<file path="config.mk">
export PLATFORM = ihp-sg13g2
export DESIGN_NAME = mem_port_arbiter_flat
export DESIGN_NICKNAME = d
export VERILOG_FILES = /design/src/rtl/mem_port_arbiter_pkg.sv /design/src/rtl/mem_port_arbiter_if.sv /design/src/rtl/mem_port_arbiter_rr_arb2.sv /design/src/rtl/mem_port_arbiter.sv /design/src/flat_wrapper.sv
export SDC_FILE = /design/constraint.sdc
export NUM_CORES = 1
export LEC_CHECK = 0
export ABC_CLOCK_PERIOD_IN_PS = 1500
export BUFFER_PORTS_ARGS = -buffer_cell sg13g2_buf_2
export CAP_MARGIN = 25
export CORE_MARGIN = 20
export CORE_UTILIZATION = 43
export CTS_CLUSTER_DIAMETER = 150
export CTS_CLUSTER_SIZE = 4
export DETAILED_ROUTE_END_ITERATION = 12
export PLACE_DENSITY = 0.89
export SYNTH_ARGS = -nofsm -noshare
export SYNTH_HDL_FRONTEND = slang
export SYNTH_SLANG_ARGS = --single-unit
</file>
<file path="constraint.sdc">
create_clock -name clk_i -period 1.5 [get_ports clk_i]
set_clock_uncertainty 0.15 [all_clocks]
set_input_delay 0.075 -clock clk_i [delete_from_list [all_inputs] [get_ports clk_i]]
set_output_delay 0.075 -clock clk_i [all_outputs]
set_load 0.02 [all_outputs]
</file>
<file path="src/rtl/mem_port_arbiter_pkg.sv">
// rtl/mem_port_arbiter_pkg.sv - shared types and helpers for the memory port arbiter
package mem_port_arbiter_pkg;

  // Transaction FSM states
  typedef enum logic [2:0] {
    ST_IDLE  = 3'd0,
    ST_REQ   = 3'd1,
    ST_RD    = 3'd2,
    ST_WR    = 3'd3,
    ST_WRESP = 3'd4
  } state_t;

  // Requester identifiers; bit position in the request vector matches the ID
  localparam logic REQ_I = 1'b0;
  localparam logic REQ_D = 1'b1;

  // Two-way round-robin pick: a lone requester wins outright, a tie goes to
  // whoever did not win last time.
  function automatic logic rr_pick(input logic [1:0] req, input logic last_grant);
    logic pick;
    if (req[REQ_I] && req[REQ_D]) begin
      pick = ~last_grant;
    end else if (req[REQ_D]) begin
      pick = REQ_D;
    end else begin
      pick = REQ_I;
    end
    return pick;
  endfunction

endpackage

</file>
<file path="src/rtl/mem_port_arbiter_if.sv">
// rtl/mem_port_arbiter_if.sv - bundled cache-side and memory-side signals of the arbiter
interface mem_port_arbiter_if #(
  parameter int ADDR_W = 32,
  parameter int DATA_W = 32,
  parameter int LEN_W  = 8
);

  // Instruction-cache refill port
  logic              inst_rd_i;
  logic [ADDR_W-1:0] inst_addr_i;
  logic [LEN_W-1:0]  inst_len_i;
  logic              inst_accept_o;
  logic              inst_valid_o;
  logic [DATA_W-1:0] inst_data_o;
  logic              inst_last_o;
  logic              inst_error_o;

  // Data-cache refill/writeback port
  logic                data_rd_i;
  logic                data_wr_i;
  logic [ADDR_W-1:0]   data_addr_i;
  logic [LEN_W-1:0]    data_len_i;
  logic                data_accept_o;
  logic [DATA_W-1:0]   data_wdata_i;
  logic [DATA_W/8-1:0] data_wstrb_i;
  logic                data_wvalid_i;
  logic                data_wready_o;
  logic                data_valid_o;
  logic [DATA_W-1:0]   data_data_o;
  logic                data_last_o;
  logic                data_error_o;

  // Downstream memory port
  logic                mem_req_o;
  logic                mem_we_o;
  logic [ADDR_W-1:0]   mem_addr_o;
  logic [LEN_W-1:0]    mem_len_o;
  logic                mem_accept_i;
  logic [DATA_W-1:0]   mem_wdata_o;
  logic [DATA_W/8-1:0] mem_wstrb_o;
  logic                mem_wvalid_o;
  logic                mem_wready_i;
  logic                mem_rvalid_i;
  logic [DATA_W-1:0]   mem_rdata_i;
  logic                mem_rlast_i;
  logic                mem_err_i;
  logic                mem_bvalid_i;

  // Arbiter view
  modport slave (
    input  inst_rd_i, inst_addr_i, inst_len_i,
    output inst_accept_o, inst_valid_o, inst_data_o, inst_last_o, inst_error_o,
    input  data_rd_i, data_wr_i, data_addr_i, data_len_i,
    input  data_wdata_i, data_wstrb_i, data_wvalid_i,
    output data_accept_o, data_wready_o, data_valid_o, data_data_o, data_last_o, data_error_o,
    output mem_req_o, mem_we_o, mem_addr_o, mem_len_o, mem_wdata_o, mem_wstrb_o, mem_wvalid_o,
    input  mem_accept_i, mem_wready_i, mem_rvalid_i, mem_rdata_i, mem_rlast_i, mem_err_i,
    input  mem_bvalid_i
  );

  // Environment view (caches above, bus bridge below)
  modport master (
    output inst_rd_i, inst_addr_i, inst_len_i,
    input  inst_accept_o, inst_valid_o, inst_data_o, inst_last_o, inst_error_o,
    output data_rd_i, data_wr_i, data_addr_i, data_len_i,
    output data_wdata_i, data_wstrb_i, data_wvalid_i,
    input  data_accept_o, data_wready_o, data_valid_o, data_data_o, data_last_o, data_error_o,
    input  mem_req_o, mem_we_o, mem_addr_o, mem_len_o, mem_wdata_o, mem_wstrb_o, mem_wvalid_o,
    output mem_accept_i, mem_wready_i, mem_rvalid_i, mem_rdata_i, mem_rlast_i, mem_err_i,
    output mem_bvalid_i
  );

endinterface

</file>
<file path="src/rtl/mem_port_arbiter_rr_arb2.sv">
// rtl/mem_port_arbiter_rr_arb2.sv - two-way round-robin pick with last-grant memory
module mem_port_arbiter_rr_arb2
  import mem_port_arbiter_pkg::*;
(
  input  logic       clk_i,
  input  logic       rstn_i,
  input  logic [1:0] req_i,
  input  logic       upd_i,
  input  logic       upd_id_i,
  output logic       gnt_id_o,
  output logic       last_grant_o
);

  logic r_last_grant;

  // Remember who won the most recently accepted transaction; D at reset so I wins the first tie
  always_ff @(posedge clk_i or negedge rstn_i) begin
    if (!rstn_i) begin
      r_last_grant <= REQ_D;
    end else if (upd_i) begin
      r_last_grant <= upd_id_i;
    end
  end

  // Pick the winner from the live request lines
  always_comb begin
    gnt_id_o = rr_pick(req_i, r_last_grant);
  end

  assign last_grant_o = r_last_grant;

endmodule

</file>
<file path="src/rtl/mem_port_arbiter.sv">
// rtl/mem_port_arbiter.sv - single-outstanding I/D cache arbiter for one external memory port
module mem_port_arbiter
  import mem_port_arbiter_pkg::*;
#(
  parameter int ADDR_W = 32,
  parameter int DATA_W = 32,
  parameter int LEN_W  = 8
) (
  input  logic clk_i,
  input  logic rstn_i,
  mem_port_arbiter_if.slave bus
);

  state_t            r_state;
  logic              r_owner;
  logic              r_we;
  logic [ADDR_W-1:0] r_addr;
  logic [LEN_W-1:0]  r_len;
  logic [LEN_W-1:0]  r_cnt;
  logic              r_mem_req;

  logic [1:0] w_req;
  logic       w_any;
  logic       w_gnt_id;
  logic       w_last_grant;
  logic       w_accept;
  logic       w_whs;
  logic       w_rd_i_sel;
  logic       w_rd_d_sel;
  logic       w_bresp;

  assign w_req[REQ_I] = bus.inst_rd_i;
  assign w_req[REQ_D] = bus.data_rd_i | bus.data_wr_i;
  assign w_any        = |w_req;

  assign w_accept   = (r_state == ST_REQ) && bus.mem_accept_i;
  assign w_whs      = (r_state == ST_WR) && bus.data_wvalid_i && bus.mem_wready_i;
  assign w_rd_i_sel = (r_state == ST_RD) && (r_owner == REQ_I) && bus.mem_rvalid_i;
  assign w_rd_d_sel = (r_state == ST_RD) && (r_owner == REQ_D) && bus.mem_rvalid_i;
  assign w_bresp    = (r_state == ST_WRESP) && bus.mem_bvalid_i;

  // The last-grant pointer only moves once the memory side has taken the request
  mem_port_arbiter_rr_arb2 u_rr (
    .clk_i        (clk_i),
    .rstn_i       (rstn_i),
    .req_i        (w_req),
    .upd_i        (w_accept),
    .upd_id_i     (r_owner),
    .gnt_id_o     (w_gnt_id),
    .last_grant_o (w_last_grant)
  );

  // Transaction FSM: latch the winner's request, present it, then track the burst to completion
  always_ff @(posedge clk_i or negedge rstn_i) begin
    if (!rstn_i) begin
      r_state   <= ST_IDLE;
      r_owner   <= REQ_I;
      r_we      <= 1'b0;
      r_addr    <= '0;
      r_len     <= '0;
      r_cnt     <= '0;
      r_mem_req <= 1'b0;
    end else begin
      case (r_state)
        ST_IDLE: begin
          if (w_any) begin
            r_owner   <= w_gnt_id;
            r_we      <= (w_gnt_id == REQ_D) && bus.data_wr_i;
            r_addr    <= (w_gnt_id == REQ_D) ? bus.data_addr_i : bus.inst_addr_i;
            r_len     <= (w_gnt_id == REQ_D) ? bus.data_len_i  : bus.inst_len_i;
            r_mem_req <= 1'b1;
            r_state   <= ST_REQ;
          end
        end
        ST_REQ: begin
          if (bus.mem_accept_i) begin
            r_mem_req <= 1'b0;
            r_cnt     <= r_len;
            r_state   <= r_we ? ST_WR : ST_RD;
          end
        end
        ST_RD: begin
          // rlast alone ends the burst; the counter is only a diagnostic here
          if (bus.mem_rvalid_i) begin
            if (r_cnt != '0) begin
              r_cnt <= r_cnt - 1'b1;
            end
            if (bus.mem_rlast_i) begin
              r_state <= ST_IDLE;
            end
          end
        end
        ST_WR: begin
          if (w_whs) begin
            if (r_cnt == '0) begin
              r_state <= ST_WRESP;
            end else begin
              r_cnt <= r_cnt - 1'b1;
            end
          end
        end
        ST_WRESP: begin
          if (bus.mem_bvalid_i) begin
            r_state <= ST_IDLE;
          end
        end
        default: begin
          r_state <= ST_IDLE;
        end
      endcase
    end
  end

  // Downstream request fields come straight from the latched registers
  assign bus.mem_req_o  = r_mem_req;
  assign bus.mem_we_o   = r_we;
  assign bus.mem_addr_o = r_addr;
  assign bus.mem_len_o  = r_len;

  // Write beats pass through only while a write burst owns the port
  always_comb begin
    bus.mem_wvalid_o  = 1'b0;
    bus.mem_wdata_o   = '0;
    bus.mem_wstrb_o   = '0;
    bus.data_wready_o = 1'b0;
    if (r_state == ST_WR) begin
      bus.mem_wvalid_o  = bus.data_wvalid_i;
      bus.mem_wdata_o   = bus.data_wdata_i;
      bus.mem_wstrb_o   = bus.data_wstrb_i;
      bus.data_wready_o = bus.mem_wready_i;
    end
  end

  // Request acceptance pulses go to the owner in the same cycle as the memory accept
  assign bus.inst_accept_o = w_accept && (r_owner == REQ_I);
  assign bus.data_accept_o = w_accept && (r_owner == REQ_D);

  // Read beats are steered to the owner; the other side sees nothing
  always_comb begin
    bus.inst_valid_o = w_rd_i_sel;
    bus.inst_data_o  = w_rd_i_sel ? bus.mem_rdata_i : '0;
    bus.inst_last_o  = w_rd_i_sel && bus.mem_rlast_i;
    bus.inst_error_o = w_rd_i_sel && bus.mem_err_i;
  end

  // D responses are either read beats or the single write-response pulse
  always_comb begin
    bus.data_valid_o = w_rd_d_sel || w_bresp;
    bus.data_data_o  = w_rd_d_sel ? bus.mem_rdata_i : '0;
    bus.data_last_o  = (w_rd_d_sel && bus.mem_rlast_i) || w_bresp;
    bus.data_error_o = (w_rd_d_sel || w_bresp) && bus.mem_err_i;
  end

endmodule

</file>
<file path="src/flat_wrapper.sv">
// flat-port wrapper written by rule: the top's interface ports become plain ports
module mem_port_arbiter_flat import mem_port_arbiter_pkg::*;
#(
  parameter int ADDR_W = 32,
  parameter int DATA_W = 32,
  parameter int LEN_W  = 8
)
  (clk_i, rstn_i, bus_inst_rd_i, bus_inst_addr_i, bus_inst_len_i, bus_inst_accept_o, bus_inst_valid_o, bus_inst_data_o, bus_inst_last_o, bus_inst_error_o, bus_data_rd_i, bus_data_wr_i, bus_data_addr_i, bus_data_len_i, bus_data_wdata_i, bus_data_wstrb_i, bus_data_wvalid_i, bus_data_accept_o, bus_data_wready_o, bus_data_valid_o, bus_data_data_o, bus_data_last_o, bus_data_error_o, bus_mem_req_o, bus_mem_we_o, bus_mem_addr_o, bus_mem_len_o, bus_mem_wdata_o, bus_mem_wstrb_o, bus_mem_wvalid_o, bus_mem_accept_i, bus_mem_wready_i, bus_mem_rvalid_i, bus_mem_rdata_i, bus_mem_rlast_i, bus_mem_err_i, bus_mem_bvalid_i);
  mem_port_arbiter_if #(.ADDR_W(ADDR_W), .DATA_W(DATA_W), .LEN_W(LEN_W)) bus_i ();
  input  logic clk_i;
  input  logic rstn_i;
  input wire logic [$bits(bus_i.inst_rd_i)-1:0] bus_inst_rd_i;
  input wire logic [$bits(bus_i.inst_addr_i)-1:0] bus_inst_addr_i;
  input wire logic [$bits(bus_i.inst_len_i)-1:0] bus_inst_len_i;
  output wire logic [$bits(bus_i.inst_accept_o)-1:0] bus_inst_accept_o;
  output wire logic [$bits(bus_i.inst_valid_o)-1:0] bus_inst_valid_o;
  output wire logic [$bits(bus_i.inst_data_o)-1:0] bus_inst_data_o;
  output wire logic [$bits(bus_i.inst_last_o)-1:0] bus_inst_last_o;
  output wire logic [$bits(bus_i.inst_error_o)-1:0] bus_inst_error_o;
  input wire logic [$bits(bus_i.data_rd_i)-1:0] bus_data_rd_i;
  input wire logic [$bits(bus_i.data_wr_i)-1:0] bus_data_wr_i;
  input wire logic [$bits(bus_i.data_addr_i)-1:0] bus_data_addr_i;
  input wire logic [$bits(bus_i.data_len_i)-1:0] bus_data_len_i;
  input wire logic [$bits(bus_i.data_wdata_i)-1:0] bus_data_wdata_i;
  input wire logic [$bits(bus_i.data_wstrb_i)-1:0] bus_data_wstrb_i;
  input wire logic [$bits(bus_i.data_wvalid_i)-1:0] bus_data_wvalid_i;
  output wire logic [$bits(bus_i.data_accept_o)-1:0] bus_data_accept_o;
  output wire logic [$bits(bus_i.data_wready_o)-1:0] bus_data_wready_o;
  output wire logic [$bits(bus_i.data_valid_o)-1:0] bus_data_valid_o;
  output wire logic [$bits(bus_i.data_data_o)-1:0] bus_data_data_o;
  output wire logic [$bits(bus_i.data_last_o)-1:0] bus_data_last_o;
  output wire logic [$bits(bus_i.data_error_o)-1:0] bus_data_error_o;
  output wire logic [$bits(bus_i.mem_req_o)-1:0] bus_mem_req_o;
  output wire logic [$bits(bus_i.mem_we_o)-1:0] bus_mem_we_o;
  output wire logic [$bits(bus_i.mem_addr_o)-1:0] bus_mem_addr_o;
  output wire logic [$bits(bus_i.mem_len_o)-1:0] bus_mem_len_o;
  output wire logic [$bits(bus_i.mem_wdata_o)-1:0] bus_mem_wdata_o;
  output wire logic [$bits(bus_i.mem_wstrb_o)-1:0] bus_mem_wstrb_o;
  output wire logic [$bits(bus_i.mem_wvalid_o)-1:0] bus_mem_wvalid_o;
  input wire logic [$bits(bus_i.mem_accept_i)-1:0] bus_mem_accept_i;
  input wire logic [$bits(bus_i.mem_wready_i)-1:0] bus_mem_wready_i;
  input wire logic [$bits(bus_i.mem_rvalid_i)-1:0] bus_mem_rvalid_i;
  input wire logic [$bits(bus_i.mem_rdata_i)-1:0] bus_mem_rdata_i;
  input wire logic [$bits(bus_i.mem_rlast_i)-1:0] bus_mem_rlast_i;
  input wire logic [$bits(bus_i.mem_err_i)-1:0] bus_mem_err_i;
  input wire logic [$bits(bus_i.mem_bvalid_i)-1:0] bus_mem_bvalid_i;
  assign bus_i.inst_rd_i = bus_inst_rd_i;
  assign bus_i.inst_addr_i = bus_inst_addr_i;
  assign bus_i.inst_len_i = bus_inst_len_i;
  assign bus_inst_accept_o = bus_i.inst_accept_o;
  assign bus_inst_valid_o = bus_i.inst_valid_o;
  assign bus_inst_data_o = bus_i.inst_data_o;
  assign bus_inst_last_o = bus_i.inst_last_o;
  assign bus_inst_error_o = bus_i.inst_error_o;
  assign bus_i.data_rd_i = bus_data_rd_i;
  assign bus_i.data_wr_i = bus_data_wr_i;
  assign bus_i.data_addr_i = bus_data_addr_i;
  assign bus_i.data_len_i = bus_data_len_i;
  assign bus_i.data_wdata_i = bus_data_wdata_i;
  assign bus_i.data_wstrb_i = bus_data_wstrb_i;
  assign bus_i.data_wvalid_i = bus_data_wvalid_i;
  assign bus_data_accept_o = bus_i.data_accept_o;
  assign bus_data_wready_o = bus_i.data_wready_o;
  assign bus_data_valid_o = bus_i.data_valid_o;
  assign bus_data_data_o = bus_i.data_data_o;
  assign bus_data_last_o = bus_i.data_last_o;
  assign bus_data_error_o = bus_i.data_error_o;
  assign bus_mem_req_o = bus_i.mem_req_o;
  assign bus_mem_we_o = bus_i.mem_we_o;
  assign bus_mem_addr_o = bus_i.mem_addr_o;
  assign bus_mem_len_o = bus_i.mem_len_o;
  assign bus_mem_wdata_o = bus_i.mem_wdata_o;
  assign bus_mem_wstrb_o = bus_i.mem_wstrb_o;
  assign bus_mem_wvalid_o = bus_i.mem_wvalid_o;
  assign bus_i.mem_accept_i = bus_mem_accept_i;
  assign bus_i.mem_wready_i = bus_mem_wready_i;
  assign bus_i.mem_rvalid_i = bus_mem_rvalid_i;
  assign bus_i.mem_rdata_i = bus_mem_rdata_i;
  assign bus_i.mem_rlast_i = bus_mem_rlast_i;
  assign bus_i.mem_err_i = bus_mem_err_i;
  assign bus_i.mem_bvalid_i = bus_mem_bvalid_i;
  mem_port_arbiter #(.ADDR_W(ADDR_W), .DATA_W(DATA_W), .LEN_W(LEN_W)) u_core (.clk_i(clk_i), .rstn_i(rstn_i), .bus(bus_i));
endmodule
</file>
== Word level (Yosys, flattened, before mapping) ==
Index checks and enable logic that the tools add are counted.
Storage, ports and cells
  register bits after elaboration: 55
  logic and storage cells: 81
  input port bits: 160
  output and inout bits: 152
Cells by class
  reductions and logical operators: 28
  add/subtract/negate cells: 1
  eq/ne operators: 13
  multiplexer cells: 28
  bitwise gates (word level): 3
Operator list (count)
  two-way mux 32 bit: 4
  two-way mux 8 bit: 6
  case mux 8 bit (3 select lines): 1
  two-way mux 3 bit: 7
  logical AND 1 bit: 16
  case mux 3 bit (5 select lines): 1
  != test 2 bit (second input constant): 6
  zero test 8 bit: 1
  nonzero test 8 bit: 1
  subtractor 8 x 1 -> 8 bit (second input constant): 1
  two-way mux 1 bit: 7
  AND reduction 7 bit: 1
  equality test 3 x 2 -> 1 bit (second input constant): 2
  != test 2 x 1 -> 1 bit (second input constant): 3
  AND reduction 6 bit: 1
  two-way mux 4 bit: 1
  equality test 3 x 1 -> 1 bit (second input constant): 1
  equality test 3 bit (second input constant): 1
  zero test 3 bit: 1
  AND reduction 3 bit: 1
  nonzero test 3 bit: 1
  logical OR 1 bit: 2
  inverter 1 bit: 2
  case mux 1 bit (2 select lines): 1
  4 further kinds: 4

== Longest topological paths before layout ==
Gate-level depths: netlist (run 1).
  word-level depth: 5
  gate-level depth with buffers: 8
  depth with buffers taken out: 5

== Hierarchy ==
From an unflattened synthesis (run 1), not the netlist that was laid out.
Second synthesis, totals
  cells, all modules: 452
  area, all modules: 6228.7 um^2
By module, submodules not included
  mem_port_arbiter: times used 1, area an instance 6123.5 um^2, cells each 446
  mem_port_arbiter_rr_arb2: times used 1, area an instance 105.2 um^2, cells each 6

== Least setup slack after synthesis (run 1) ==
No wires, ideal clock.
  path type: reg2reg
  start: register u_core.r_state[0]
  end: register u_core.r_cnt[3]
  library setup time: 0.128 ns
  cell stages (with the launch flop): 9
  data required time: 1.222 ns
  path slack: 0.342 ns
  arrival time: 0.880 ns
  buffers on the path: 3
  cells stage by stage: dfrbpq_1 buf_16 nand3_1 nand3_1 nand3_1 buf_4 or2_1 buf_8 o21ai_1
On the way
  cells in the longest elaborated chain, start to end: 5
RTL lines
  from (decl): line mem_port_arbiter.sv:14  | state_t r_state;
  from (signal assigned): line mem_port_arbiter.sv:79  | r_state <= r_we ? ST_WR : ST_RD;
  equality test 3 x 2 -> 1 bit: line mem_port_arbiter.sv:37, mem_port_arbiter.sv:64
  logical AND 1 bit (2 in series): line mem_port_arbiter.sv:37  | assign w_whs = (r_state == ST_WR) && bus.data_wvalid_i && bus.mem_wready_i;
  != test 2 x 1 -> 1 bit (no source line)
  AND reduction 6 bit (no source line)
  to (signal assigned): line mem_port_arbiter.sv:78  | r_cnt <= r_len;
  to (signal assigned): line mem_port_arbiter.sv:86  | r_cnt <= r_cnt - 1'b1;
  to (signal assigned): line mem_port_arbiter.sv:98  | r_cnt <= r_cnt - 1'b1;
  to (decl): line mem_port_arbiter.sv:19  | logic [LEN_W-1:0] r_cnt;
Parallel ways exist; a longest one is shown, timed or not.
A chain may end at the register's enable or synchronous reset.

== Worst setup path after layout (run 1) ==
  start: register u_core.r_state[2]
  end: output port bus_inst_data_o[18]
On the way
  cells in the longest elaborated chain, start to end: 4
RTL lines
  equality test 3 x 2 -> 1 bit: line mem_port_arbiter.sv:38  | assign w_rd_i_sel = (r_state == ST_RD) && (r_owner == REQ_I) && bus.mem_rvalid_i;
  logical AND 1 bit (2 in series): line mem_port_arbiter.sv:38
  two-way mux 32 bit: line mem_port_arbiter.sv:141  | bus.inst_data_o = w_rd_i_sel ? bus.mem_rdata_i : '0;
  to (decl): line flat_wrapper.sv:17  | output wire logic [$bits(bus_i.inst_data_o)-1:0] bus_inst_data_o;
No other way between the ends.

==> impl_results.md, run 1 <==
* Clock network fraction of total power at 13.6%
* Metal3 Track Usage GR at 20.6%
* Die area at 26300 µm²
* Global-route track usage on Metal4 at 1.52%
* WS Path Type: register to output pin
* Run status: complete, no violations
* RSZ-0062 raised after global routing: true
* Busiest grt layer: Metal2
* Avg WL per Cell at 31.7 µm
* Fin worst setup slack at 70.4 ps
* Via count of the first global-routing pass at 5064
* Ys Warns at 1
* Critical Path Fanout Max at 7
* Area of the multi-input gates at 3230 µm²
* Metal2 Use GR at 36.8%
* Most frequent cells after synthesis: and2_1 (111), o21ai_1 (59), dfrbpq_1 (55)
* Comb pwr share at 27.7%
* Number of max-slew violations in the final report at 0
* Initial antenna violation count at 0
* Area contributors post-synth: dfrbpq_1 (42%), and2_1 (16%), o21ai_1 (8.3%)
* Seq/Total Area, Yosys at 42.0%
* Seq pwr share at 58.7%
* Sw Ratio at 24.9%
* Finish-stage setup viols at 0
* Setup slack, reg-to-reg at 100 ps
* Via-to-Cell Ratio at 5.86
* Critical Path RT at 1270 ps
* CP endpoint kind: output pin
* Fillers at 560
* Global-route wire length before repair at 40.6 mm
* Inst Count DP at 795
* Final Non-Filler Cells at 906
* H-tree depth at 3
* TritonRoute pass-1 iters at 5
* Std-Cell Rows at 31
* Distinct cells, synth at 29
* Initial core utilization at 45.0%
* CTS buffer count at 9
* Power Total at 3.94 mW
* Tap Count at 0
* Cell Chain, Critical Path: inv_8, nand2_2, nor3_1, buf_2, buf_2, and2_1, buf_2
* Nets at 1067
* IO buf count at 311
* Fin util at 77.1%
* Mapped Area at 6420 µm²
* Starting DRT DRC Count at 490
* Post-place setup slack at 94.4 ps
* Latest clock arrival within the worst-skew pair at 240 ps
* Seq cells post-synth at 55
* Fmax at 700 MHz
* Die X-Extent at 162 µm
* Clock edge transition at the registers on the reported setup and hold paths at 50 ps
* Pins over their fanout limit at 0
* Synthesized Nets at 620
* Slowest cell on the critical path: dfrbpq_2
* Worst-case hold slack at 78.3 ps
* Cells on worst reg2reg path at 5
* R2r endpoint: u_core.bus.mem_addr_o[10]
* Sequential cell area at 2700 µm²
* Int Pwr at 2.96 mW
* Psw at 0.979 mW
* Routability Congestion at 0.641
* Critical Path Max Stage Delay at 230 ps
* DRT Wirelength at 28.8 mm
* Count leader, synth: and2_1
* Die Ht at 162 µm
* Syn avg cell area at 14.0 µm²
* Worst Path Arrival at 1200 ps
* Slew HR at 90.0%
* Clock Path Buffers at 2
* Fin crit period at 1430 ps
* Fraction of layout cells with a size suffix above 1 at 39.7%
* Remaining global-route overflow at 0
* Worst Max-Slew Pin Slew at 252 ps
* CTS tree: done
* Yosys top cell area share at 42.0%
* Num Clock Sinks at 55
* Static leakage at 325 nW
* Hold depth at 5
* Fin crit share at 95.3%
* Worst Hold Class: input pin to register
* Most frequent CP cell: buf_2
* Routed vias at 5306
* Syn Inst Count at 460
* Synthesis-to-finish area growth at 71.6%
* Critical Path Start Type: register
* ANT nets after route at 0
* Largest net degree at the start of global routing at 9
* Area leader, netlist: dfrbpq_1
* Post-synth top flop: dfrbpq_1
* Worst Min Path Start: bus_inst_rd_i
* GRT Total Usage at 14.2%
* Peak VDD IR at 0.00343 V
* Ports at 312
* Core ar. at 14300 µm²
* Clock root cell: buf_4
* PwrDens at 357 nW/µm²
* Ant. Diodes at 0
* Final Hold Viols at 0
* # DRC at 0
* Worst hold endpoint: u_core.r_state[0]
* Worst R2R Start: u_core.r_state[2]
* MaxCap Viol Count at 0
* Post-detail-place hpwl at 19.5 mm
-- registers in the layout, indices dropped and copies added, names as in the netlist --
name,cells
u_core.bus.mem_addr_o,32
u_core.bus.mem_len_o,8
u_core.r_cnt,8
u_core.r_state,3
u_core.bus.mem_req_o,1
u_core.bus.mem_we_o,1
u_core.r_owner,1
u_core.u_rr.last_grant_o,1
-- worst max-delay path, delay by kind of cell (launching register included) --
kind / cells / cell delay [ps]
buffers and inverters: 4 / 410
DFF: 1 / 230
and+or+nand+nor: 3 / 320
-- metal layers --
| metal | wire, µm | up-vias | share of wire [%] |
|---|---|---|---|
| Metal4 | 2330 | 12 | 8.1 |
| Metal3 | 12300 | 348 | 43 |
| Metal1 | - | 2438 | - |
| Metal2 | 14000 | 2508 | 49 |
| Metal5 | 151 | - | 0.52 |
-- metrics by stage --
stage	setup TNS (ps)	area, µm²
after global placement	0	9260
after detailed placement	0	9260
after global routing	-159	11000
after floorplan	0	6420
final	0	11000
after CTS	0	10900
-- cell families after synthesis --
kind of cell / synth area share (%)
AO/OA/AOI/OAI: 16.6
buffers and inverters: 8.14
flip-flops: 42.0
multiplexers: 0.282
AND/OR/NAND/NOR: 33.1
-- power groups by stage --
| stage | Clock (mW) | Sequential [mW] | Combinational (mW) |
|---|---|---|---|
| after floorplan | 0 | 2.37 | 0.399 |
| after global placement | 0 | 2.32 | 0.828 |
| after detailed placement | 0 | 2.33 | 0.862 |
| after CTS | 0.534 | 2.30 | 1.02 |
| after global routing | 0.591 | 2.32 | 1.16 |
| final | 0.537 | 2.31 | 1.09 |
-- layout by cell type (no fill, tap or decap), types with 4 or more instances in the layout --
master and count:
a21oi_1 51, a22oi_1 5, and2_1 110, buf_1 50, buf_2 329, buf_4 13, dfrbpq_1 52, dlygate4sd3_1 90
inv_1 8, nand2_1 50, nand3_1 9, nor2_1 10, nor2b_1 40, nor3_1 5, nor3_2 4, o21ai_1 59
-- timing repair --
action / in CTS / in global routing
setup endpoints to repair: 94 / 102
resized for setup: 9 / 19
hold buffers: 90 / 0
setup buffers: 3 / 8
hold endpoints to repair: 47 / 0
-- worst max path at each step --
stage | slack (ps) | to | start | depth (start not counted)
after global placement | 200 | bus_mem_wdata_o[23] | u_core.r_state[1] | 6
after floorplan | 340 | u_core.r_cnt[3] | u_core.r_state[0] | 8
after detailed placement | 90 | bus_mem_wdata_o[14] | u_core.r_state[1] | 6
final | 70 | bus_inst_data_o[18] | u_core.r_state[2] | 7
after CTS | 2 | bus_data_error_o | u_core.r_state[2] | 8
after global routing | -20 | bus_inst_data_o[18] | u_core.r_state[2] | 7
-- cell type report --
| cell class | instances | area share, % |
|---|---|---|
| clock buffers | 9 | 1.19 |
| clock inverters | 1 | 0.0494 |
| inverters | 8 | 0.510 |
| multi-input cells | 359 | 29.3 |
| flip-flops and latches | 55 | 24.5 |
| repair buffers | 474 | 44.5 |
No activity file was read; power rests on OpenSTA's default activity.
==> run 2, diff against run 1 <==
- CORE_ASPECT_RATIO: not set -> 1.2
- GPL_ROUTABILITY_DRIVEN: not set -> 0
- MAX_ROUTING_LAYER: not set -> Metal4
==> run 2 against run 1 <==
Final area rose by 0.48%. Critical path depth rose by 2. Clock power fell by 3%. Sequential cell count did not move. Worst hold slack got worse by 62 ps. Maximum frequency fell by 1.6%. Final cell count rose by 0.55%. Critical endpoint is now u_core.bus.mem_addr_o[21].
==> impl_results.md, run 2 (synthesized netlist as in run 1, its figures left out) <==
* ANT nets after route at 0
* Peak VDD IR at 0.00396 V
* Avg WL per Cell at 30.5 µm
* IO buf count at 311
* Remaining global-route overflow at 0
* CP Launch Point: bus_data_wr_i
* Initial core utilization at 44.9%
* Die Ht at 174 µm
* Inst Count DP at 799
* Synthesis-to-finish area growth at 72.4%
* Slew HR at 88.9%
* Latest clock arrival within the worst-skew pair at 230 ps
* PwrDens at 353 nW/µm²
* Global-route wire length before repair at 39.5 mm
* Post-detail-place hpwl at 19.5 mm
* Critical Path Start Type: input pin
* Clock edge transition at the registers on the reported setup and hold paths at 50 ps
* Clock root cell: buf_4
* Via count of the first global-routing pass at 4948
* Finish-stage setup viols at 0
* MaxCap Viol Count at 0
* Worst Min Path Start: bus_data_wvalid_i
* Most frequent cells in the layout: buf_2 (330), and2_1 (110), dlygate4sd3_1 (86)
* Pins over their fanout limit at 0
* Via-to-Cell Ratio at 5.67
* Final Non-Filler Cells at 911
* Worst Path Arrival at 1400 ps
* Fillers at 591
* DRT Wirelength at 27.8 mm
* Sequential cell area at 2700 µm²
* Final Hold Viols at 0
* Worst Hold Class: input pin to register
* Power Total at 3.91 mW
* # DRC at 0
* Starting DRT DRC Count at 321
* GRT Total Usage at 19.0%
* Fmax at 688 MHz
* Critical Path RT at 1450 ps
* Core ar. at 14300 µm²
* Worst Max-Slew Pin Slew at 278 ps
* Die X-Extent at 152 µm
* Routed vias at 5165
* Initial antenna violation count at 0
* CTS buffer count at 9
* Std-Cell Rows at 34
* Critical Path Fanout Max at 6
* Commonest non-fill, non-tap cell in the layout: buf_2
* RSZ-0062 raised after global routing: true
* WS Path Type: input pin to register
* Run status: complete, no violations
* CP endpoint kind: register
* Static leakage at 318 nW
* Ant. Diodes at 0
* CTS tree: done
* Max FFs per register at 32
* Tap Count at 0
* Fraction of layout cells with a size suffix above 1 at 40.2%
* Worst R2R Start: u_core.u_rr.last_grant_o
* H-tree depth at 3
* Area of the multi-input gates at 3230 µm²
* Largest net degree at the start of global routing at 9
* Die area at 26400 µm²
* Ports at 312
* TritonRoute pass-1 iters at 7
* Number of max-slew violations in the final report at 0
* Num Clock Sinks at 55
* Nets at 1072
* Fin crit share at 96.9%
* Fin crit period at 1450 ps
* Fin util at 77.4%
* Clock Path Buffers at 2
## run 2: cell count changes in the layout (fill, tap and decap cells not counted), sizes merged
cell | before | now
buf | 393 | 402
dlygate4sd3 | 90 | 86
## run 2: worst max-delay path: stages
cell           delay, ps
dlygate4sd3_1        350
buf_2                100
nor2_2                40
nor2b_2               70
buf_8                 90
buf_4                100
a21oi_1               80
dlygate4sd3_1        390
o21ai_1               90
## run 2: timing repair
| item | in CTS | in global routing |
|---|---|---|
| pin swaps | 0 | 2 |
| setup endpoints to repair | 74 | 94 |
| setup buffers | 1 | 15 |
| hold endpoints to repair | 45 | 0 |
| resized for setup | 11 | 15 |
| hold buffers | 86 | 0 |
## run 2: layer usage
layer | wire length (µm) | up-vias | track usage [%]
Metal1 | - | 2446 | -
Metal2 | 14300 | 2425 | 35.8
Metal3 | 11400 | 294 | 19.0
Metal4 | 2160 | 0 | 2.09
Metal5 | 0 | - | -
## run 2: area by class of cell
type,count,area share (%)
clock inverters,1,0.0492
flip-flops and latches,55,24.4
inverters,8,0.508
repair buffers,479,44.7
clock buffers,9,1.18
multi-input cells,359,29.2
## run 2: worst paths after layout
| check | cells past startpoint | endpoint | slack [ps] |
|---|---|---|---|
| min | 4 | u_core.r_state[0] | 20 |
| max | 9 | u_core.bus.mem_addr_o[21] | 50 |
| min in group asynchronous | 2 | u_core.bus.mem_addr_o[15] | 80 |
| min reg2reg | 2 | u_core.bus.mem_addr_o[5] | 140 |
| max in group asynchronous | 3 | u_core.bus.mem_len_o[6] | 810 |
| max reg2reg | 7 | u_core.bus.mem_addr_o[21] | 60 |
## run 2: stage by stage
step | setup WS, ps | TNS (ps) | area [µm²] | hold WS (ps)
after CTS | 2.86 | 0 | 10900 | 0.363
after global placement | 185 | 0 | 9320 | 111
after global routing | -8.00 | -13.1 | 11100 | 22.5
after detailed placement | 88.8 | 0 | 9340 | 120
final | 46.8 | 0 | 11100 | 15.8
after floorplan | 342 | 0 | 6420 | 22.0
## run 2: where the power goes
group	total, mW	internal [mW]	switching, mW
logic	1.08	0.527	0.555
registers	2.31	2.21	0.0976
clock network	0.521	0.224	0.298
